===== src/rtl/shift_unit_seq_pkg.sv =====
// Shared encodings for the multi-cycle shift unit.
// Op and amount-select codes, FSM states and an op-legality helper.
package shift_pkg;

    localparam logic [2:0] OP_SLL = 3'b000;
    localparam logic [2:0] OP_SRL = 3'b001;
    localparam logic [2:0] OP_SRA = 3'b010;
    localparam logic [2:0] OP_ROL = 3'b011;
    localparam logic [2:0] OP_ROR = 3'b100;

    localparam logic [1:0] AMT_SE    = 2'b00;
    localparam logic [1:0] AMT_CONST = 2'b01;
    localparam logic [1:0] AMT_SHAMT = 2'b10;
    localparam logic [1:0] AMT_REG   = 2'b11;

    typedef enum logic [1:0] {
        S_IDLE  = 2'b00,
        S_SHIFT = 2'b01,
        S_DONE  = 2'b10
    } state_e;

    function automatic logic op_legal(input logic [2:0] o);
        return (o <= OP_ROR);
    endfunction

endpackage


===== src/rtl/shift_unit_seq_if.sv =====
// Start/busy/done bundle between the control unit and the shift unit.
// The control unit is the master; the shift unit is the slave.
interface shift_unit_seq_if #(
    parameter int WIDTH = 32,
    parameter int AMT_W = $clog2(WIDTH)
);
    logic             start;
    logic [2:0]       op;
    logic [1:0]       amt_sel;
    logic [AMT_W-1:0] amt_se;
    logic [AMT_W-1:0] amt_shamt;
    logic [WIDTH-1:0] amt_reg;
    logic [WIDTH-1:0] din;
    logic             ready;
    logic             busy;
    logic             done;
    logic             illegal;
    logic [WIDTH-1:0] result;

    modport master (
        output start, op, amt_sel, amt_se, amt_shamt, amt_reg, din,
        input  ready, busy, done, illegal, result
    );

    modport slave (
        input  start, op, amt_sel, amt_se, amt_shamt, amt_reg, din,
        output ready, busy, done, illegal, result
    );
endinterface


===== src/rtl/shift_unit_seq_amt_sel.sv =====
// Combinational 4:1 shift-amount select; the result is taken modulo WIDTH.
// Shared with the control-unit datapath.
module shift_amt_sel
    import shift_pkg::*;
#(
    parameter int WIDTH     = 32,
    parameter int AMT_W     = $clog2(WIDTH),
    parameter int CONST_AMT = 16
) (
    input  logic [1:0]       amt_sel,
    input  logic [AMT_W-1:0] amt_se,
    input  logic [AMT_W-1:0] amt_shamt,
    input  logic [WIDTH-1:0] amt_reg,
    output logic [AMT_W-1:0] amt
);
    localparam logic [AMT_W-1:0] CONST_A = AMT_W'(CONST_AMT);

    logic unused_hi;
    assign unused_hi = ^amt_reg[WIDTH-1:AMT_W];

    always_comb begin
        amt = '0;
        unique case (amt_sel)
            AMT_SE:    amt = amt_se;
            AMT_CONST: amt = CONST_A;
            AMT_SHAMT: amt = amt_shamt;
            AMT_REG:   amt = amt_reg[AMT_W-1:0];
            default:   amt = '0;
        endcase
    end
endmodule


===== src/rtl/shift_unit_seq.sv =====
// Iterative barrel shifter: up to STEP bits per cycle, five shift/rotate
// modes, start/busy/done handshake with back-to-back accept from DONE.
module shift_unit_seq
    import shift_pkg::*;
#(
    parameter int WIDTH     = 32,
    parameter int AMT_W     = $clog2(WIDTH),
    parameter int STEP      = 1,
    parameter int CONST_AMT = 16
) (
    input  logic           clk,
    input  logic           reset,
    shift_unit_seq_if.slave bus
);
    localparam logic [AMT_W-1:0] STEP_A = AMT_W'(STEP);

    state_e           state, state_nx;
    logic [WIDTH-1:0] work, work_nx;
    logic [AMT_W-1:0] cnt, cnt_nx;
    logic [2:0]       op_r, op_nx;
    logic             ill_r, ill_nx;
    logic [AMT_W-1:0] amt;
    logic [AMT_W-1:0] step;
    logic [WIDTH-1:0] shifted;
    logic             accept;
    logic             legal;

    shift_amt_sel #(
        .WIDTH     (WIDTH),
        .AMT_W     (AMT_W),
        .CONST_AMT (CONST_AMT)
    ) u_amt (
        .amt_sel   (bus.amt_sel),
        .amt_se    (bus.amt_se),
        .amt_shamt (bus.amt_shamt),
        .amt_reg   (bus.amt_reg),
        .amt       (amt)
    );

    // Rotations shift a doubled word and keep the half that wraps in.
    function automatic logic [WIDTH-1:0] step_shift(
        input logic [2:0]       o,
        input logic [WIDTH-1:0] v,
        input logic [AMT_W-1:0] s
    );
        logic [2*WIDTH-1:0] dbl;
        logic [WIDTH-1:0]   r;
        dbl = {v, v};
        r   = v;
        unique case (o)
            OP_SLL: r = v << s;
            OP_SRL: r = v >> s;
            OP_SRA: r = WIDTH'($signed(v) >>> s);
            OP_ROL: begin
                dbl = dbl << s;
                r   = dbl[2*WIDTH-1:WIDTH];
            end
            OP_ROR: begin
                dbl = dbl >> s;
                r   = dbl[WIDTH-1:0];
            end
            default: r = v;
        endcase
        return r;
    endfunction

    assign accept  = bus.start && (state != S_SHIFT);
    assign legal   = op_legal(bus.op);
    assign step    = (cnt < STEP_A) ? cnt : STEP_A;
    assign shifted = step_shift(op_r, work, step);

    always_ff @(posedge clk or posedge reset) begin
        if (reset) begin
            state <= S_IDLE;
            work  <= '0;
            cnt   <= '0;
            op_r  <= OP_SLL;
            ill_r <= 1'b0;
        end else begin
            state <= state_nx;
            work  <= work_nx;
            cnt   <= cnt_nx;
            op_r  <= op_nx;
            ill_r <= ill_nx;
        end
    end

    always_comb begin
        state_nx = state;
        work_nx  = work;
        cnt_nx   = cnt;
        op_nx    = op_r;
        ill_nx   = ill_r;
        unique case (state)
            S_IDLE, S_DONE: begin
                if (accept) begin
                    work_nx = bus.din;
                    op_nx   = bus.op;
                    cnt_nx  = amt;
                    ill_nx  = !legal;
                    if (amt == '0 || !legal)
                        state_nx = S_DONE;
                    else
                        state_nx = S_SHIFT;
                end else begin
                    state_nx = S_IDLE;
                end
            end
            S_SHIFT: begin
                work_nx = shifted;
                cnt_nx  = cnt - step;
                if (cnt == step)
                    state_nx = S_DONE;
            end
            default: state_nx = S_IDLE;
        endcase
    end

    assign bus.ready   = (state != S_SHIFT);
    assign bus.busy    = (state == S_SHIFT);
    assign bus.done    = (state == S_DONE);
    assign bus.illegal = (state == S_DONE) && ill_r;
    assign bus.result  = work;
endmodule


===== src/flat_wrapper.sv =====
// flat-port wrapper written by rule: the top's interface ports become plain ports
module shift_unit_seq_flat import shift_pkg::*;
#(
    parameter int WIDTH     = 32,
    parameter int AMT_W     = $clog2(WIDTH),
    parameter int STEP      = 1,
    parameter int CONST_AMT = 16
)
  (clk, reset, bus_start, bus_op, bus_amt_sel, bus_amt_se, bus_amt_shamt, bus_amt_reg, bus_din, bus_ready, bus_busy, bus_done, bus_illegal, bus_result);
  shift_unit_seq_if #(.WIDTH(WIDTH), .AMT_W(AMT_W)) bus_i ();
  input  logic clk;
  input  logic reset;
  input wire logic [$bits(bus_i.start)-1:0] bus_start;
  input wire logic [$bits(bus_i.op)-1:0] bus_op;
  input wire logic [$bits(bus_i.amt_sel)-1:0] bus_amt_sel;
  input wire logic [$bits(bus_i.amt_se)-1:0] bus_amt_se;
  input wire logic [$bits(bus_i.amt_shamt)-1:0] bus_amt_shamt;
  input wire logic [$bits(bus_i.amt_reg)-1:0] bus_amt_reg;
  input wire logic [$bits(bus_i.din)-1:0] bus_din;
  output wire logic [$bits(bus_i.ready)-1:0] bus_ready;
  output wire logic [$bits(bus_i.busy)-1:0] bus_busy;
  output wire logic [$bits(bus_i.done)-1:0] bus_done;
  output wire logic [$bits(bus_i.illegal)-1:0] bus_illegal;
  output wire logic [$bits(bus_i.result)-1:0] bus_result;
  assign bus_i.start = bus_start;
  assign bus_i.op = bus_op;
  assign bus_i.amt_sel = bus_amt_sel;
  assign bus_i.amt_se = bus_amt_se;
  assign bus_i.amt_shamt = bus_amt_shamt;
  assign bus_i.amt_reg = bus_amt_reg;
  assign bus_i.din = bus_din;
  assign bus_ready = bus_i.ready;
  assign bus_busy = bus_i.busy;
  assign bus_done = bus_i.done;
  assign bus_illegal = bus_i.illegal;
  assign bus_result = bus_i.result;
  shift_unit_seq #(.WIDTH(WIDTH), .AMT_W(AMT_W), .STEP(STEP), .CONST_AMT(CONST_AMT)) u_core (.clk(clk), .reset(reset), .bus(bus_i));
endmodule

===== config.mk =====
export PLATFORM = asap7
export DESIGN_NAME = shift_unit_seq_flat
export DESIGN_NICKNAME = d
export VERILOG_FILES = /design/src/rtl/shift_unit_seq_pkg.sv /design/src/rtl/shift_unit_seq_if.sv /design/src/rtl/shift_unit_seq_amt_sel.sv /design/src/rtl/shift_unit_seq.sv /design/src/flat_wrapper.sv
export SDC_FILE = /design/constraint.sdc
export NUM_CORES = 1
export LEC_CHECK = 0
export ABC_AREA = 1
export BUFFER_PORTS_ARGS = -buffer_cell BUFx3_ASAP7_75t_R
export CORE_AREA = 0.5 0.5 13 8.3
export CORNER = BC
export CTS_BUF_LIST = BUFx16f_ASAP7_75t_R
export CTS_CLUSTER_DIAMETER = 50
export DETAILED_ROUTE_END_ITERATION = 6
export DIE_AREA = 0 0 13.5 8.8
export GPL_ROUTABILITY_DRIVEN = 1
export MAX_ROUTING_LAYER = M5
export PLACE_DENSITY = 0.94
export SLEW_MARGIN = 20
export SYNTH_ARGS = -nofsm -noshare
export SYNTH_HDL_FRONTEND = slang
export SYNTH_SLANG_ARGS = --single-unit

===== constraint.sdc =====
# times in ps, capacitances in fF
create_clock -name clk -period 420 [get_ports clk]
set_input_delay 21 -clock clk [delete_from_list [all_inputs] [get_ports clk]]
set_output_delay 21 -clock clk [all_outputs]
set_load 5 [all_outputs]

Yosys cells after proc, flatten, opt, wreduce, memory -nomap -nowiden
Index checks and enable logic that the tools add are counted.

Flip-flop bits (word level): 43. Word-level logic and storage cells: 51.

Add/subtract/negate cells: 1. Order comparisons: 2. Eq/ne operators: 14. Shift operators: 5. Multiplexer cells: 11. Reduce and logical (&&, ||, !) cells: 13.

Operators by type and width (number): 32-bit one-hot mux with 5 select lines (1); 32-bit one-hot mux with 2 select lines (1); 64-bit by 5-bit left shift with 64-bit output (1); 64-bit by 5-bit >> shifter with 32-bit output (1); 32-bit two-way mux (1); 32-bit by 5-bit left shift with 32-bit output (1); 32-bit by 5-bit >> shifter with 32-bit output (1); 32-bit by 5-bit >>> shifter with 32-bit output (1); 5-bit one-hot mux with 4 select lines (1); 5-bit two-way mux (2); 5-bit one-hot mux with 2 select lines (1); 2-bit == test (second input constant) (3); 3-bit by 2-bit == test with 1-bit output (second input constant) (2); 2-bit two-way mux (3); 2-bit by 1-bit != test with 1-bit output (second input constant) (3); 6-bit by 1-bit != test with 1-bit output (second input constant) (1); 5-bit == test (1); 5-bit zero test (1); 5-bit by 1-bit < comparator with 1-bit output (second input constant) (1); 5-bit subtractor (1); 2-bit by 1-bit == test with 1-bit output (second input constant) (2); 2-bit zero test (2); 2-bit one-hot mux with 2 select lines (1); 2-bit AND reduction (2); 10 further kinds (11).

Longest topological paths before layout
Gate-level depths: netlist of run 1.

Word-level depth: 7. Mapped depth: 10.

Modules after synthesis
A second synthesis of run 1 with hierarchy kept.

Cells, all modules: 422. Area, all modules: 52.882 µm².

By module, submodules not included: shift_unit_seq (instances 1, cells an instance 397, area an instance 49.412 µm²); shift_amt_sel (instances 1, cells an instance 25, area an instance 3.470 µm²).

Worst setup path before layout of run 1
No wires, ideal clock.

Kind: reg2reg. Start point: reg u_core.state[0]. End point: reg u_core.work[15] (netlist: u_core.bus.result[15]). Data arrival time: 190.0 ps. Slack: 215.0 ps. Cell stages (with the launch flop): 10. Buffers on the path: 2. Period minus slack after synthesis: 205.0 ps. Path through: DFFASRHQNx1 -> NAND2x2 -> INVx4 -> NOR2x2 -> AOI21x1 -> OAI21x1 -> BUFx6f -> BUFx3 -> NAND2x1 -> NAND2x1.

Longest elaborated chain between the ends: 4. Elaborated cells between the ends (all ways): 11.

Ends and longest elaborated chain: start, declared (RTL line shift_unit_seq.sv:17) `state_e state, state_nx;`; start signal, assigned (RTL line shift_unit_seq.sv:80) `state <= state_nx;`; 2-bit == test, or another cell as far along (RTL line shift_unit_seq.sv:94) `unique case (state)`; 2-bit OR reduction / 1-bit logical AND (equally long branches) (RTL line shift_unit_seq.sv:94, shift_unit_seq.sv:67); 2-bit by 1-bit != test with 1-bit output (no line) / 2-bit nonzero test (equally long branches); 3-bit AND reduction (no line); end signal, assigned (RTL line shift_unit_seq.sv:81) `work <= work_nx;`; end, declared (RTL line shift_unit_seq.sv:18) `logic [WIDTH-1:0] work, work_nx;`.

Parallel ways exist; a longest one is shown, timed or not. A chain may end at the register's enable or synchronous reset.

Worst setup path after layout of run 1
Start point: reg u_core.cnt[1]. End point: reg u_core.work[29] (netlist: u_core.bus.result[29]).

Longest elaborated chain between the ends: 5. Elaborated cells between the ends (all ways): 9.

Ends and longest elaborated chain: start, declared (RTL line shift_unit_seq.sv:19) `logic [AMT_W-1:0] cnt, cnt_nx;`; start signal, assigned (RTL line shift_unit_seq.sv:82) `cnt <= cnt_nx;`; 5-bit by 1-bit < comparator with 1-bit output (RTL line shift_unit_seq.sv:69) `assign step = (cnt < STEP_A) ? cnt : STEP_A;`; 5-bit two-way mux (*) (RTL line shift_unit_seq.sv:69); 64-bit by 5-bit >> shifter with 32-bit output, or another cell as far along (RTL line shift_unit_seq.sv:59) `dbl = dbl >> s;`; 32-bit one-hot mux with 5 select lines (*) (RTL line shift_unit_seq.sv:50) `unique case (o)`; 32-bit one-hot mux with 2 select lines (*) (RTL line shift_unit_seq.sv:94).

Every way passes the cells marked *; elsewhere a longest branch is shown, timed or not.

==> report_table.html, run 1 <==
<table>
<tr><th>Metric</th><th>Value</th></tr>
<tr><th colspan="2">Floorplan</th></tr>
<tr><td>X dimension of the die</td><td>13.5 um</td></tr>
<tr><td>Die Outline Area</td><td>119 um2</td></tr>
<tr><td>Site Rows</td><td>28</td></tr>
<tr><td>CORE AREA</td><td>93.9 um2</td></tr>
<tr><td>Number of placed I/O pins</td><td>118</td></tr>
<tr><td>Vertical die dimension</td><td>8.80 um</td></tr>
<tr><td>Starting density of the core</td><td>0.565</td></tr>
<tr><th colspan="2">Synth</th></tr>
<tr><td>Post-synth top area cell</td><td>DFFASRHQNx1_ASAP7_75t_R</td></tr>
<tr><td>Synth area leaders</td><td>DFFASRHQNx1_ASAP7_75t_R 31%, NAND2x1_ASAP7_75t_R 15%, NOR2x1_ASAP7_75t_R 9.6%</td></tr>
<tr><td>Mean Syn Cell Area</td><td>0.118 um2</td></tr>
<tr><td>Most frequent cell after synthesis</td><td>NAND2x1_ASAP7_75t_R</td></tr>
<tr><td>Total of warnings raised by yosys</td><td>1</td></tr>
<tr><td>Share of the synthesized area in the top cell type</td><td>0.307</td></tr>
<tr><td>Synth top cells by count</td><td>89 x NAND2x1_ASAP7_75t_R, 58 x NOR2x1_ASAP7_75t_R, 54 x INVx1_ASAP7_75t_R</td></tr>
<tr><td>FFs w/ async S/R, synth</td><td>1.00</td></tr>
<tr><td>Cell count after synthesis</td><td>450</td></tr>
<tr><td>Sequential fraction of the synthesis area</td><td>0.307</td></tr>
<tr><td>Post-synth design cell area</td><td>53.1 um2</td></tr>
<tr><td>Distinct cell type count of the synthesized netlist</td><td>24</td></tr>
<tr><td>Seq cells post-synth</td><td>43</td></tr>
<tr><td>Dominant register cell in the synthesized netlist</td><td>DFFASRHQNx1_ASAP7_75t_R</td></tr>
<tr><th colspan="2">Critical path</th></tr>
<tr><td>Kind of end point of the critical path</td><td>flop</td></tr>
<tr><td>Worst reg2reg path startpoint</td><td>u_core.cnt[1]</td></tr>
<tr><td>Kind of critical path</td><td>reg -&gt; reg</td></tr>
<tr><td>Maximum fanout count along the critical path</td><td>55</td></tr>
<tr><td>Crit path DAT</td><td>327 ps</td></tr>
<tr><td>Worst reg2reg endpoint</td><td>u_core.bus.result[29]</td></tr>
<tr><td>Startpoint Class</td><td>flop</td></tr>
<tr><td>Register-to-register setup slack</td><td>112 ps</td></tr>
<tr><td>Worst Reg-to-Reg Cells</td><td>9</td></tr>
<tr><td>Required time of the worst setup path</td><td>438 ps</td></tr>
<tr><th colspan="2">Route</th></tr>
<tr><td>M3 Routed Length</td><td>502 um</td></tr>
<tr><td>DRT iter0 DRCs</td><td>118</td></tr>
<tr><td>Count of unresolved DRC violations after routing</td><td>0</td></tr>
<tr><td>M4 wire length</td><td>121 um</td></tr>
<tr><td>Number of vias after detailed routing</td><td>4123</td></tr>
<tr><td>Residual antenna-violating net count after detailed routing</td><td>0</td></tr>
<tr><td>Via density per instance</td><td>6.58</td></tr>
<tr><td>Number of detailed-route iterations in the first pass</td><td>3</td></tr>
<tr><td>Highest routed layer</td><td>M5</td></tr>
<tr><td>Post-detailed-route wirelength per cell</td><td>1.69 um</td></tr>
<tr><td>Sum of routed wire segments on M2</td><td>392 um</td></tr>
<tr><td>Post-Route WL</td><td>1060 um</td></tr>
<tr><th colspan="2">STA</th></tr>
<tr><td>Smallest hold slack</td><td>0.759 ps</td></tr>
<tr><td>RSZ-0062 raised after global routing</td><td>false</td></tr>
<tr><td>Worst setup margin</td><td>112 ps</td></tr>
<tr><td>Setup TNS</td><td>0 ps</td></tr>
<tr><td>Final setup vio count</td><td>0</td></tr>
<tr><td>Fraction of the cycle the final worst path needs</td><td>0.734</td></tr>
<tr><td>Pins over their slew limit</td><td>0</td></tr>
<tr><td>Time the worst path needs with I/O delays and setup</td><td>308 ps</td></tr>
<tr><td>Rel. slew slack</td><td>0.396</td></tr>
<tr><td>Transition time of the tightest slew-check pin</td><td>193 ps</td></tr>
<tr><td>Worst clock skew on the final layout</td><td>2.71 ps</td></tr>
<tr><td>Upper clock frequency limit</td><td>3240 MHz</td></tr>
<tr><td>Final hold violation count</td><td>0</td></tr>
<tr><th colspan="2">Run status</th></tr>
<tr><td>Result of the run</td><td>finished, final reports clean</td></tr>
<tr><th colspan="2">Global route</th></tr>
<tr><td>Global-route wire length before repair</td><td>1770 um</td></tr>
<tr><td>Total congestion overflow after global routing</td><td>0</td></tr>
<tr><td>Pin count of the biggest net entering global routing</td><td>56</td></tr>
<tr><td>Tot GR Track Use</td><td>0.150</td></tr>
<tr><td>Vias in the first global route</td><td>4020</td></tr>
<tr><th colspan="2">Finish</th></tr>
<tr><td>Antenna Cells</td><td>0</td></tr>
<tr><td>Share of final-layout standard cells stronger than drive strength 1</td><td>0.282</td></tr>
<tr><td>Number of nets in the layout</td><td>652</td></tr>
<tr><td>Total area of multi-input combinational cells</td><td>32.0 um2</td></tr>
<tr><td># fillers</td><td>492</td></tr>
<tr><td>Area growth, synth to finish</td><td>21.5%</td></tr>
<tr><td>Post-route standard cell area excluding fillers</td><td>64.5 um2</td></tr>
<tr><td>Area occupied by registers</td><td>16.3 um2</td></tr>
<tr><th colspan="2">Hold path</th></tr>
<tr><td>Hold Path Class</td><td>in -&gt; reg</td></tr>
<tr><td>Hold Path End</td><td>u_core.op_r[2]</td></tr>
<tr><td>Worst Hold Launch</td><td>bus_op[2]</td></tr>
<tr><td>Number of instances on the worst hold path</td><td>2</td></tr>
<tr><th colspan="2">Pwr</th></tr>
<tr><td>Maximum resistive drop on vdd</td><td>7.63 mV</td></tr>
<tr><td>Total power after layout</td><td>1790 uW</td></tr>
<tr><td>Static leakage power</td><td>0.0354 uW</td></tr>
<tr><td>Pwr per Cell Area</td><td>27800 nW/um2</td></tr>
<tr><th colspan="2">Clock tree</th></tr>
<tr><td>Sinks on Clock Net</td><td>43</td></tr>
<tr><td>Clock Pin Slew Worst Setup and Hold Paths</td><td>10 ps</td></tr>
<tr><td>Maximum level of the CTS H-tree</td><td>2</td></tr>
<tr><td>Post-CTS sizing</td><td>0</td></tr>
<tr><td>Hold Buf Count CTS</td><td>0</td></tr>
<tr><td>Max Root-Sink Buffers</td><td>2</td></tr>
<tr><td>Num CTS Buffers</td><td>5</td></tr>
<tr><td>Clock latency on the worst-skew pair</td><td>33 ps</td></tr>
<tr><td>Cell at the root of the clock tree</td><td>BUFx16f_ASAP7_75t_R</td></tr>
<tr><td>TritonCTS clock tree</td><td>done</td></tr>
<tr><td>Buffers inserted during post-CTS setup optimization</td><td>0</td></tr>
<tr><th colspan="2">Place</th></tr>
<tr><td>Instance area after placement</td><td>62.7 um2</td></tr>
<tr><td>HPWL after DPL</td><td>769 um</td></tr>
<tr><td>IO buf count</td><td>90</td></tr>
<tr><td>Worst Setup Slack post-DPL</td><td>127 ps</td></tr>
<tr><td>Placer congestion estimate</td><td>0.561</td></tr>
<tr><th colspan="2">Run</th></tr>
<tr><td>Maximum Capacitance Violations</td><td>0</td></tr>
</table>
[state kept, by name (all words and copies together), names as in the netlist]
| signal | cells |
|---|---|
| u_core.bus.result | 32 |
| u_core.cnt | 5 |
| u_core.op_r | 3 |
| u_core.state | 2 |
| u_core.ill_r | 1 |
[critical path: stages, from the launching register on]
cell and delay, ps:
DFFASRHQNx1_ASAP7_75t_R 49, NAND2x1_ASAP7_75t_R 22, NOR2x1_ASAP7_75t_R 25, NAND2x2_ASAP7_75t_R 11
BUFx3_ASAP7_75t_R 40, OAI21x1_ASAP7_75t_R 13, BUFx3_ASAP7_75t_R 48, NOR2x1_ASAP7_75t_R 25
OAI21x1_ASAP7_75t_R 13, NAND2x1_ASAP7_75t_R 10
[worst max-delay path by stage]
stage / end / slack, ps / cells past startpoint / start
after detailed placement: u_core.bus.result[16] / 127 / 8 / u_core.cnt[1]
final: u_core.bus.result[29] / 112 / 9 / u_core.cnt[1]
after floorplan: u_core.bus.result[15] / 215 / 9 / u_core.state[0]
after CTS: u_core.bus.result[16] / 124 / 8 / u_core.cnt[1]
after global placement: u_core.bus.result[13] / 131 / 8 / u_core.cnt[1]
after global routing: u_core.bus.result[29] / 107 / 9 / u_core.cnt[1]
[per-stage QoR]
step,util,instances
floorplan,-,492
global placement,0.667,619
detailed placement,0.667,619
CTS,0.687,627
global route,0.687,627
finish,0.687,627
[logic make-up after synthesis]
kind of cell | after synthesis | share of synthesized area
buf+inv | 80 | 0.0890
simple gates | 219 | 0.384
flops | 43 | 0.307
other cells | 1 | 0.000824
compound gates | 107 | 0.219
[cell usage in the layout (no fill, tap or decap)]
cell type / Yosys / final
BUFx3_ASAP7_75t_R: 2 / 96
NAND3x1_ASAP7_75t_R: 13 / 13
INVx4_ASAP7_75t_R: 1 / 3
AOI21x1_ASAP7_75t_R: 32 / 32
OA21x2_ASAP7_75t_R: 6 / 6
AO221x1_ASAP7_75t_R: 1 / 1
OR4x1_ASAP7_75t_R: 1 / 1
AND2x2_ASAP7_75t_R: 46 / 46
NAND2x2_ASAP7_75t_R: 2 / 2
AND3x1_ASAP7_75t_R: 8 / 8
OA211x2_ASAP7_75t_R: 1 / 1
DFFASRHQNx1_ASAP7_75t_R: 43 / 43
OAI21x1_ASAP7_75t_R: 40 / 40
NOR3x1_ASAP7_75t_R: 1 / 1
NOR2x1_ASAP7_75t_R: 58 / 58
NOR2x2_ASAP7_75t_R: 1 / 1
AO21x1_ASAP7_75t_R: 27 / 27
TIEHIx1_ASAP7_75t_R: 1 / 43
INVx1_ASAP7_75t_R: 54 / 54
BUFx16f_ASAP7_75t_R: 0 / 5
NAND2x1_ASAP7_75t_R: 89 / 89
INVx2_ASAP7_75t_R: 0 / 1
[layout make-up]
| class | count | area share |
|---|---|---|
| multi-input combinational | 326 | 0.496 |
| sequential | 43 | 0.253 |
| timing repair buffer | 96 | 0.130 |
| inverter | 55 | 0.0380 |
| tie | 43 | 0.0292 |
| tap | 56 | 0.0253 |
| clock buffer | 5 | 0.0249 |
| clock inverter | 3 | 0.00362 |
[routing by layer]
layer,global-route usage,up-vias
M7,-,-
M2,0.278,2161
M3,0.216,301
M5,0.0333,0
M4,0.0392,62
M1,-,1599
M6,-,0
[power by group]
part           internal, uW  switching, uW  leakage, uW
combinational           488            794       0.0286
sequential              279           50.6      0.00500
clock                   112           69.6      0.00179
Note: power is estimated with default switching activity, not from simulation.
==> run 2, diff against run 1 <==
CORE_AREA = 0.5 0.5 13.4 8.5   (was 0.5 0.5 13 8.3)
DIE_AREA = 0 0 13.9 9   (was 0 0 13.5 8.8)
PLACE_DENSITY = 0.9   (was 0.94)
clock period = 290 ps   (was 420 ps; I/O delays follow)
==> run 2 against run 1 <==
  * Wire length grew 0.38%
  * Setup slack got worse by 72 ps
  * Sequential cell count stayed put
  * Critical path depth decreased by 5
  * Core utilization shrank 3.4 points
  * Clock skew grew 0.22 ps
  * Sequential share of layout area fell by 0.47 points
  * Die area is 5.3% higher
==> report_table.html, run 2 (synthesized netlist as in run 1, its figures left out) <==
<table>
<tr><th>Metric</th><th>Value</th></tr>
<tr><th colspan="2">Run status</th></tr>
<tr><td>Result of the run</td><td>finished, final reports clean</td></tr>
<tr><th colspan="2">Critical path</th></tr>
<tr><td>Critical Path Stages</td><td>4</td></tr>
<tr><td>Worst-path cell chain</td><td>NOR2x1 &gt; INVx1 &gt; BUFx3 &gt; BUFx3</td></tr>
<tr><td>Crit-path most repeated cell</td><td>BUFx3_ASAP7_75t_R</td></tr>
<tr><td>Startpoint Class</td><td>flop</td></tr>
<tr><td>CP Capture Point</td><td>bus_ready</td></tr>
<tr><td>Kind of critical path</td><td>reg -&gt; out</td></tr>
<tr><td>Worst path slowest cell</td><td>DFFASRHQNx1_ASAP7_75t_R</td></tr>
<tr><td>Kind of end point of the critical path</td><td>primary output</td></tr>
<tr><td>Worst reg2reg endpoint</td><td>u_core.bus.result[30]</td></tr>
<tr><td>Required time of the worst setup path</td><td>276 ps</td></tr>
<tr><td>Critical Path Max Stage Delay</td><td>59 ps</td></tr>
<tr><td>Critical path launch point</td><td>u_core.state[0]</td></tr>
<tr><td>Register-to-register setup slack</td><td>50 ps</td></tr>
<tr><td>Cell type group with the largest total delay on the critical path</td><td>buffers and inverters</td></tr>
<tr><td>Worst Reg-to-Reg Cells</td><td>9</td></tr>
<tr><td>Worst reg2reg path startpoint</td><td>u_core.state[0]</td></tr>
<tr><td>Buffers plus inverters on the worst setup path</td><td>3</td></tr>
<tr><td>Maximum fanout count along the critical path</td><td>46</td></tr>
<tr><td>Crit path DAT</td><td>236 ps</td></tr>
<tr><th colspan="2">Floorplan</th></tr>
<tr><td>Starting density of the core</td><td>0.527</td></tr>
<tr><td>X dimension of the die</td><td>13.9 um</td></tr>
<tr><td>Number of placed I/O pins</td><td>118</td></tr>
<tr><td>Vertical die dimension</td><td>9 um</td></tr>
<tr><td>Die Outline Area</td><td>125 um2</td></tr>
<tr><td>CORE AREA</td><td>101 um2</td></tr>
<tr><td>Site Rows</td><td>29</td></tr>
<tr><th colspan="2">Global route</th></tr>
<tr><td>Total congestion overflow after global routing</td><td>0</td></tr>
<tr><td>Tot GR Track Use</td><td>0.141</td></tr>
<tr><td>Pin count of the biggest net entering global routing</td><td>47</td></tr>
<tr><td>Global-route wire length before repair</td><td>1770 um</td></tr>
<tr><td>Vias in the first global route</td><td>3995</td></tr>
<tr><th colspan="2">Finish</th></tr>
<tr><td>Area growth, synth to finish</td><td>23.8%</td></tr>
<tr><td>Most common cell after layout, fill and taps aside</td><td>BUFx3_ASAP7_75t_R</td></tr>
<tr><td>Flip-flop count of the largest register after layout</td><td>32</td></tr>
<tr><td>Share of final-layout standard cells stronger than drive strength 1</td><td>0.298</td></tr>
<tr><td>Highest-count cells in the layout ignoring fill and taps</td><td>99 x BUFx3_ASAP7_75t_R, 89 x NAND2x1_ASAP7_75t_R, 58 x NOR2x1_ASAP7_75t_R</td></tr>
<tr><td>Antenna Cells</td><td>0</td></tr>
<tr><td>Core utilization of the finished layout</td><td>0.653</td></tr>
<tr><td>Number of nets in the layout</td><td>665</td></tr>
<tr><th colspan="2">Route</th></tr>
<tr><td>Via density per instance</td><td>6.54</td></tr>
<tr><td>Residual antenna-violating net count after detailed routing</td><td>0</td></tr>
<tr><td>Number of vias after detailed routing</td><td>4199</td></tr>
<tr><td>Number of detailed-route iterations in the first pass</td><td>3</td></tr>
<tr><td>Post-detailed-route wirelength per cell</td><td>1.66 um</td></tr>
<tr><td>Post-Route WL</td><td>1060 um</td></tr>
<tr><td>DRT iter0 DRCs</td><td>112</td></tr>
<tr><td>Count of unresolved DRC violations after routing</td><td>0</td></tr>
<tr><th colspan="2">Clock tree</th></tr>
<tr><td>Clock latency on the worst-skew pair</td><td>33 ps</td></tr>
<tr><td>Num CTS Buffers</td><td>5</td></tr>
<tr><td>Max Root-Sink Buffers</td><td>2</td></tr>
<tr><td>Sinks on Clock Net</td><td>43</td></tr>
<tr><td>Clock Pin Slew Worst Setup and Hold Paths</td><td>11 ps</td></tr>
<tr><td>Buffers inserted during post-CTS setup optimization</td><td>0</td></tr>
<tr><td>TritonCTS clock tree</td><td>done</td></tr>
<tr><td>Cell at the root of the clock tree</td><td>BUFx16f_ASAP7_75t_R</td></tr>
<tr><td>Maximum level of the CTS H-tree</td><td>2</td></tr>
<tr><th colspan="2">Hold path</th></tr>
<tr><td>Hold Path Class</td><td>in -&gt; reg</td></tr>
<tr><th colspan="2">STA</th></tr>
<tr><td>Worst clock skew on the final layout</td><td>2.93 ps</td></tr>
<tr><td>Pins over their slew limit</td><td>0</td></tr>
<tr><td>Time the worst path needs with I/O delays and setup</td><td>250 ps</td></tr>
<tr><td>Final setup vio count</td><td>0</td></tr>
<tr><td>RSZ-0062 raised after global routing</td><td>false</td></tr>
<tr><td>Final hold violation count</td><td>0</td></tr>
<tr><td>Rel. slew slack</td><td>0.577</td></tr>
<tr><td>Upper clock frequency limit</td><td>3990 MHz</td></tr>
<tr><td>Transition time of the tightest slew-check pin</td><td>135 ps</td></tr>
<tr><td>Fraction of the cycle the final worst path needs</td><td>0.863</td></tr>
<tr><td>Setup TNS</td><td>0 ps</td></tr>
<tr><th colspan="2">Pwr</th></tr>
<tr><td>Pwr per Cell Area</td><td>39700 nW/um2</td></tr>
<tr><td>Static leakage power</td><td>0.0363 uW</td></tr>
<tr><td>Total power after layout</td><td>2610 uW</td></tr>
<tr><td>Maximum resistive drop on vdd</td><td>10.5 mV</td></tr>
<tr><th colspan="2">Place</th></tr>
<tr><td>HPWL after DPL</td><td>808 um</td></tr>
<tr><td>Placer congestion estimate</td><td>0.608</td></tr>
<tr><td>IO buf count</td><td>90</td></tr>
<tr><th colspan="2">Run</th></tr>
<tr><td>Maximum Capacitance Violations</td><td>0</td></tr>
</table>
-- run 2: cell type report --
cell class                      count  area, um2
Fill cell                         484       34.9
Multi-Input combinational cell    326       32.0
Sequential cell                    43       16.3
Timing Repair Buffer              109       9.61
Inverter                           55       2.45
Tie cell                           43       1.88
Tap cell                           58       1.69
Clock buffer                        5       1.60
Clock inverter                      3      0.190
-- run 2: through the flow --
| step | hold slack, ps | area, um2 | setup slack (ps) | instances |
|---|---|---|---|---|
| after floorplan | 17.4 | 54.9 | 85.0 | 492 |
| after global placement | 29.5 | 63.4 | 64.2 | 627 |
| after detailed placement | 29.5 | 63.4 | 60.7 | 627 |
| after CTS | 2.88 | 65.7 | 44.2 | 642 |
| after global routing | 3.10 | 65.7 | 36.8 | 642 |
| final | 2.85 | 65.7 | 39.7 | 642 |
-- run 2: worst min path at each step --
stage / start / endpoint / cells past startpoint
6_report: bus_op[0] / u_core.op_r[0] / 3
4_1_cts: bus_op[1] / u_core.op_r[1] / 3
3_5_place_dp: bus_op[2] / u_core.op_r[2] / 2
5_1_grt: bus_op[0] / u_core.op_r[0] / 3
3_3_place_gp: bus_op[2] / u_core.op_r[2] / 2
2_1_floorplan: bus_op[2] / u_core.op_r[2] / 1
-- run 2: routing by layer --
| metal | up-vias | global-route usage | routed length, um |
|---|---|---|---|
| M5 | 0 | 0.0253 | 40 |
| M2 | 2226 | 0.264 | 400 |
| M6 | 0 | - | 0 |
| M7 | - | - | 0 |
| M3 | 291 | 0.210 | 498 |
| M4 | 57 | 0.0298 | 124 |
| M1 | 1625 | - | - |
-- run 2: where the power goes --
group / total [uW] / internal (uW) / switching (uW)
clock: 256 / 161 / 95.0
combinational: 1880 / 710 / 1170
sequential: 476 / 405 / 71.3
-- run 2: tightest hold or removal path: cells and delay by family --
kind / cells / cell delay (ps)
compound gates: 1 / 12
simple gates: 1 / 11
buf+inv: 1 / 10
-- run 2: repair_timing --
action / 4_1_cts / 5_1_grt
resized for setup: 0 / 0
hold buffers: 7 / 0
endpoints found under the hold margin: 7 / 0
==> run 3, diff against run 2 <==
SYNTH_HIERARCHICAL = 1   (was default)
SYNTH_MINIMUM_KEEP_SIZE = 0   (was default)
==> run 3 against run 2 <==
  * First-iteration DRC count grew 26%
  * Area after synthesis shrank 0.36%
  * Maximum frequency shrank 3.7%
  * Core utilization shrank 0.55 points
  * Count of clock-buffer cells in the layout is the same
  * Non-clock buffer count is the same
  * Cell count shrank 4.8%
  * Critical path type is now reg -> reg
  * Global-route usage grew 0.92 points
  * Worst hold slack gained 3.4 ps
  * Wire length grew 6.3%
==> report_table.html, run 3 <==
<table>
<tr><th>Metric</th><th>Value</th></tr>
<tr><th colspan="2">Run status</th></tr>
<tr><td>Result of the run</td><td>finished, final reports clean</td></tr>
<tr><th colspan="2">Floorplan</th></tr>
<tr><td>Number of placed I/O pins</td><td>118</td></tr>
<tr><td>Vertical die dimension</td><td>9 um</td></tr>
<tr><td>CORE AREA</td><td>101 um2</td></tr>
<tr><td>Starting density of the core</td><td>0.526</td></tr>
<tr><td>Die Outline Area</td><td>125 um2</td></tr>
<tr><td>X dimension of the die</td><td>13.9 um</td></tr>
<tr><td>Site Rows</td><td>29</td></tr>
<tr><th colspan="2">Critical path</th></tr>
<tr><td>Crit path DAT</td><td>278 ps</td></tr>
<tr><td>Worst path slowest cell</td><td>DFFASRHQNx1_ASAP7_75t_R</td></tr>
<tr><td>Kind of critical path</td><td>reg -&gt; reg</td></tr>
<tr><td>Crit-path most repeated cell</td><td>AND2x2_ASAP7_75t_R</td></tr>
<tr><td>Buffers plus inverters on the worst setup path</td><td>2</td></tr>
<tr><td>Kind of end point of the critical path</td><td>flop</td></tr>
<tr><td>Worst-path cell chain</td><td>AND2x2 &gt; NOR2x1 &gt; AO21x1 &gt; INVx2 &gt; NAND2x2 &gt; BUFx3 &gt; AND2x2 &gt; AOI21x1</td></tr>
<tr><td>Cell type group with the largest total delay on the critical path</td><td>simple AND/OR/NAND/NOR gates</td></tr>
<tr><td>Critical Path Max Stage Delay</td><td>54 ps</td></tr>
<tr><td>Maximum fanout count along the critical path</td><td>26</td></tr>
<tr><td>Startpoint Class</td><td>flop</td></tr>
<tr><td>Required time of the worst setup path</td><td>308 ps</td></tr>
<tr><th colspan="2">Synth</th></tr>
<tr><td>Share of the synthesized area in the top cell type</td><td>0.308</td></tr>
<tr><td>Sequential fraction of the synthesis area</td><td>0.308</td></tr>
<tr><td>Most frequent cell after synthesis</td><td>AOI21x1_ASAP7_75t_R</td></tr>
<tr><td>FFs w/ async S/R, synth</td><td>1.00</td></tr>
<tr><td>Total of warnings raised by yosys</td><td>34</td></tr>
<tr><td>Seq cells post-synth</td><td>43</td></tr>
<tr><td>Post-synth top area cell</td><td>DFFASRHQNx1_ASAP7_75t_R</td></tr>
<tr><td>Synth area leaders</td><td>DFFASRHQNx1_ASAP7_75t_R 31%, AOI21x1_ASAP7_75t_R 13%, NAND3x1_ASAP7_75t_R 9.7%</td></tr>
<tr><td>Dominant register cell in the synthesized netlist</td><td>DFFASRHQNx1_ASAP7_75t_R</td></tr>
<tr><td>Post-synth design cell area</td><td>52.9 um2</td></tr>
<tr><td>Synth top cells by count</td><td>57 x AOI21x1_ASAP7_75t_R, 56 x NAND2x1_ASAP7_75t_R, 47 x INVx1_ASAP7_75t_R</td></tr>
<tr><td>Mean Syn Cell Area</td><td>0.125 um2</td></tr>
<tr><td>Distinct cell type count of the synthesized netlist</td><td>25</td></tr>
<tr><td>Cell count after synthesis</td><td>422</td></tr>
<tr><th colspan="2">Clock tree</th></tr>
<tr><td>Clock Pin Slew Worst Setup and Hold Paths</td><td>9 ps</td></tr>
<tr><td>TritonCTS clock tree</td><td>done</td></tr>
<tr><td>Cell at the root of the clock tree</td><td>BUFx16f_ASAP7_75t_R</td></tr>
<tr><td>Max Root-Sink Buffers</td><td>2</td></tr>
<tr><td>Clock latency on the worst-skew pair</td><td>32 ps</td></tr>
<tr><td>Sinks on Clock Net</td><td>43</td></tr>
<tr><td>Buffers inserted during post-CTS setup optimization</td><td>0</td></tr>
<tr><td>Hold Buf Count CTS</td><td>11</td></tr>
<tr><td>Post-CTS sizing</td><td>0</td></tr>
<tr><td>Num CTS Buffers</td><td>5</td></tr>
<tr><td>Maximum level of the CTS H-tree</td><td>2</td></tr>
<tr><th colspan="2">STA</th></tr>
<tr><td>Final setup vio count</td><td>0</td></tr>
<tr><td>Rel. slew slack</td><td>0.662</td></tr>
<tr><td>Setup TNS</td><td>0 ps</td></tr>
<tr><td>Upper clock frequency limit</td><td>3850 MHz</td></tr>
<tr><td>Time the worst path needs with I/O delays and setup</td><td>260 ps</td></tr>
<tr><td>RSZ-0062 raised after global routing</td><td>false</td></tr>
<tr><td>Pins over their slew limit</td><td>0</td></tr>
<tr><td>Final hold violation count</td><td>0</td></tr>
<tr><td>Transition time of the tightest slew-check pin</td><td>108 ps</td></tr>
<tr><td>Fraction of the cycle the final worst path needs</td><td>0.896</td></tr>
<tr><td>Worst clock skew on the final layout</td><td>2.61 ps</td></tr>
<tr><th colspan="2">Hold path</th></tr>
<tr><td>Hold Path Class</td><td>in -&gt; reg</td></tr>
<tr><th colspan="2">Pwr</th></tr>
<tr><td>Static leakage power</td><td>0.0352 uW</td></tr>
<tr><td>Pwr per Cell Area</td><td>39700 nW/um2</td></tr>
<tr><td>Maximum resistive drop on vdd</td><td>12.0 mV</td></tr>
<tr><th colspan="2">Route</th></tr>
<tr><td>Residual antenna-violating net count after detailed routing</td><td>0</td></tr>
<tr><td>Number of detailed-route iterations in the first pass</td><td>2</td></tr>
<tr><td>Via density per instance</td><td>6.76</td></tr>
<tr><td>Number of vias after detailed routing</td><td>4132</td></tr>
<tr><td>Count of unresolved DRC violations after routing</td><td>0</td></tr>
<tr><td>Post-Route WL</td><td>1130 um</td></tr>
<tr><td>DRT iter0 DRCs</td><td>141</td></tr>
<tr><td>Post-detailed-route wirelength per cell</td><td>1.85 um</td></tr>
<tr><th colspan="2">Global route</th></tr>
<tr><td>Vias in the first global route</td><td>3907</td></tr>
<tr><td>Pin count of the biggest net entering global routing</td><td>45</td></tr>
<tr><td>Total congestion overflow after global routing</td><td>0</td></tr>
<tr><td>Global-route wire length before repair</td><td>1830 um</td></tr>
<tr><td>Tot GR Track Use</td><td>0.150</td></tr>
<tr><th colspan="2">Finish</th></tr>
<tr><td>Area growth, synth to finish</td><td>23.2%</td></tr>
<tr><td>Most common cell after layout, fill and taps aside</td><td>BUFx3_ASAP7_75t_R</td></tr>
<tr><td>Highest-count cells in the layout ignoring fill and taps</td><td>97 x BUFx3_ASAP7_75t_R, 57 x AOI21x1_ASAP7_75t_R, 56 x NAND2x1_ASAP7_75t_R</td></tr>
<tr><td>Antenna Cells</td><td>0</td></tr>
<tr><td>Core utilization of the finished layout</td><td>0.648</td></tr>
<tr><td>Flip-flop count of the largest register after layout</td><td>32</td></tr>
<tr><td>Number of nets in the layout</td><td>634</td></tr>
<tr><td>Share of final-layout standard cells stronger than drive strength 1</td><td>0.313</td></tr>
<tr><td>Number of standard cells in the final layout excluding fillers</td><td>611</td></tr>
<tr><th colspan="2">Place</th></tr>
<tr><td>Placer congestion estimate</td><td>0.599</td></tr>
<tr><td>IO buf count</td><td>90</td></tr>
<tr><td>Placed cells</td><td>592</td></tr>
<tr><td>HPWL after DPL</td><td>858 um</td></tr>
<tr><th colspan="2">Run</th></tr>
<tr><td>Maximum Capacitance Violations</td><td>0</td></tr>
</table>
-- run 3: changes by cell type in the layout (fill, tap and decap cells not counted), moves of 4 or more --
cell and delta:
AO21x1_ASAP7_75t_R +12, AOI21x1_ASAP7_75t_R +25, BUFx2_ASAP7_75t_R +4, INVx1_ASAP7_75t_R -5, NAND2x1_ASAP7_75t_R -33, NAND3x1_ASAP7_75t_R +19, NOR2x1_ASAP7_75t_R -39, OA21x2_ASAP7_75t_R -4
OAI21x1_ASAP7_75t_R -11
-- run 3: final timing paths --
path	startpoint	to	slack (ps)	cells after the start
min in group asynchronous	reset	u_core/bus.result[2]	12	3
max in group asynchronous	reset	u_core/bus.result[6]	252	3
setup / recovery	u_core/state[0]	u_core/bus.result[20]	30	8
hold reg to reg	u_core/cnt[4]	u_core/cnt[4]	42	1
setup reg to reg	u_core/state[0]	u_core/bus.result[20]	30	8
hold / removal	bus_din[18]	u_core/bus.result[18]	6	4
-- run 3: area by class of cell --
cell class,count,area (um2)
tie,43,1.88
tap,58,1.69
fill,517,35.5
sequential,43,16.3
timing repair buffer,109,9.43
clock inverter,3,0.146
multi-input combinational,298,31.7
inverter,52,2.38
clock buffer,5,1.60
-- run 3: power breakdown --
| part | leakage (uW) | switching, uW | internal, uW |
|---|---|---|---|
| combinational | 0.0285 | 1160 | 677 |
| sequential | 0.00504 | 97.1 | 404 |
| clock | 0.00170 | 92.7 | 160 |
-- run 3: worst min-delay path: stages --
cell	delay, ps
BUFx3_ASAP7_75t_R	9
AND2x2_ASAP7_75t_R	13
AOI21x1_ASAP7_75t_R	6
OAI21x1_ASAP7_75t_R	6
-- run 3: metrics by stage --
step / setup slack (ps) / instance area (um2) / hold slack (ps) / power, uW
CTS: 34.9 / 65.2 / 5.81 / 2580
finish: 30.1 / 65.2 / 6.23 / 2590
global placement: 39.6 / 62.6 / 29.0 / 2290
floorplan: 78.0 / 54.7 / 17.4 / 2060
detailed placement: 37.0 / 62.6 / 29.4 / 2320
global route: 24.4 / 65.2 / 5.94 / 2670
-- run 3: per-layer routing --
| layer | global-route usage | wire length (um) |
|---|---|---|
| M6 | - | 0 |
| M4 | 0.0288 | 132 |
| M7 | - | 0 |
| M3 | 0.214 | 518 |
| M5 | 0.0344 | 46 |
| M2 | 0.289 | 432 |
-- run 3: kinds of logic (layout without fill, tap and decap cells) --
logic type | after synthesis | in the layout | share of synthesized area
XOR/XNOR | 1 | 1 | 0.00331
other | 1 | 43 | 0.000827
flip-flops | 43 | 43 | 0.308
buffers and inverters | 80 | 169 | 0.0907
AO/OA/AOI/OAI | 129 | 129 | 0.262
AND/OR/NAND/NOR | 168 | 168 | 0.334
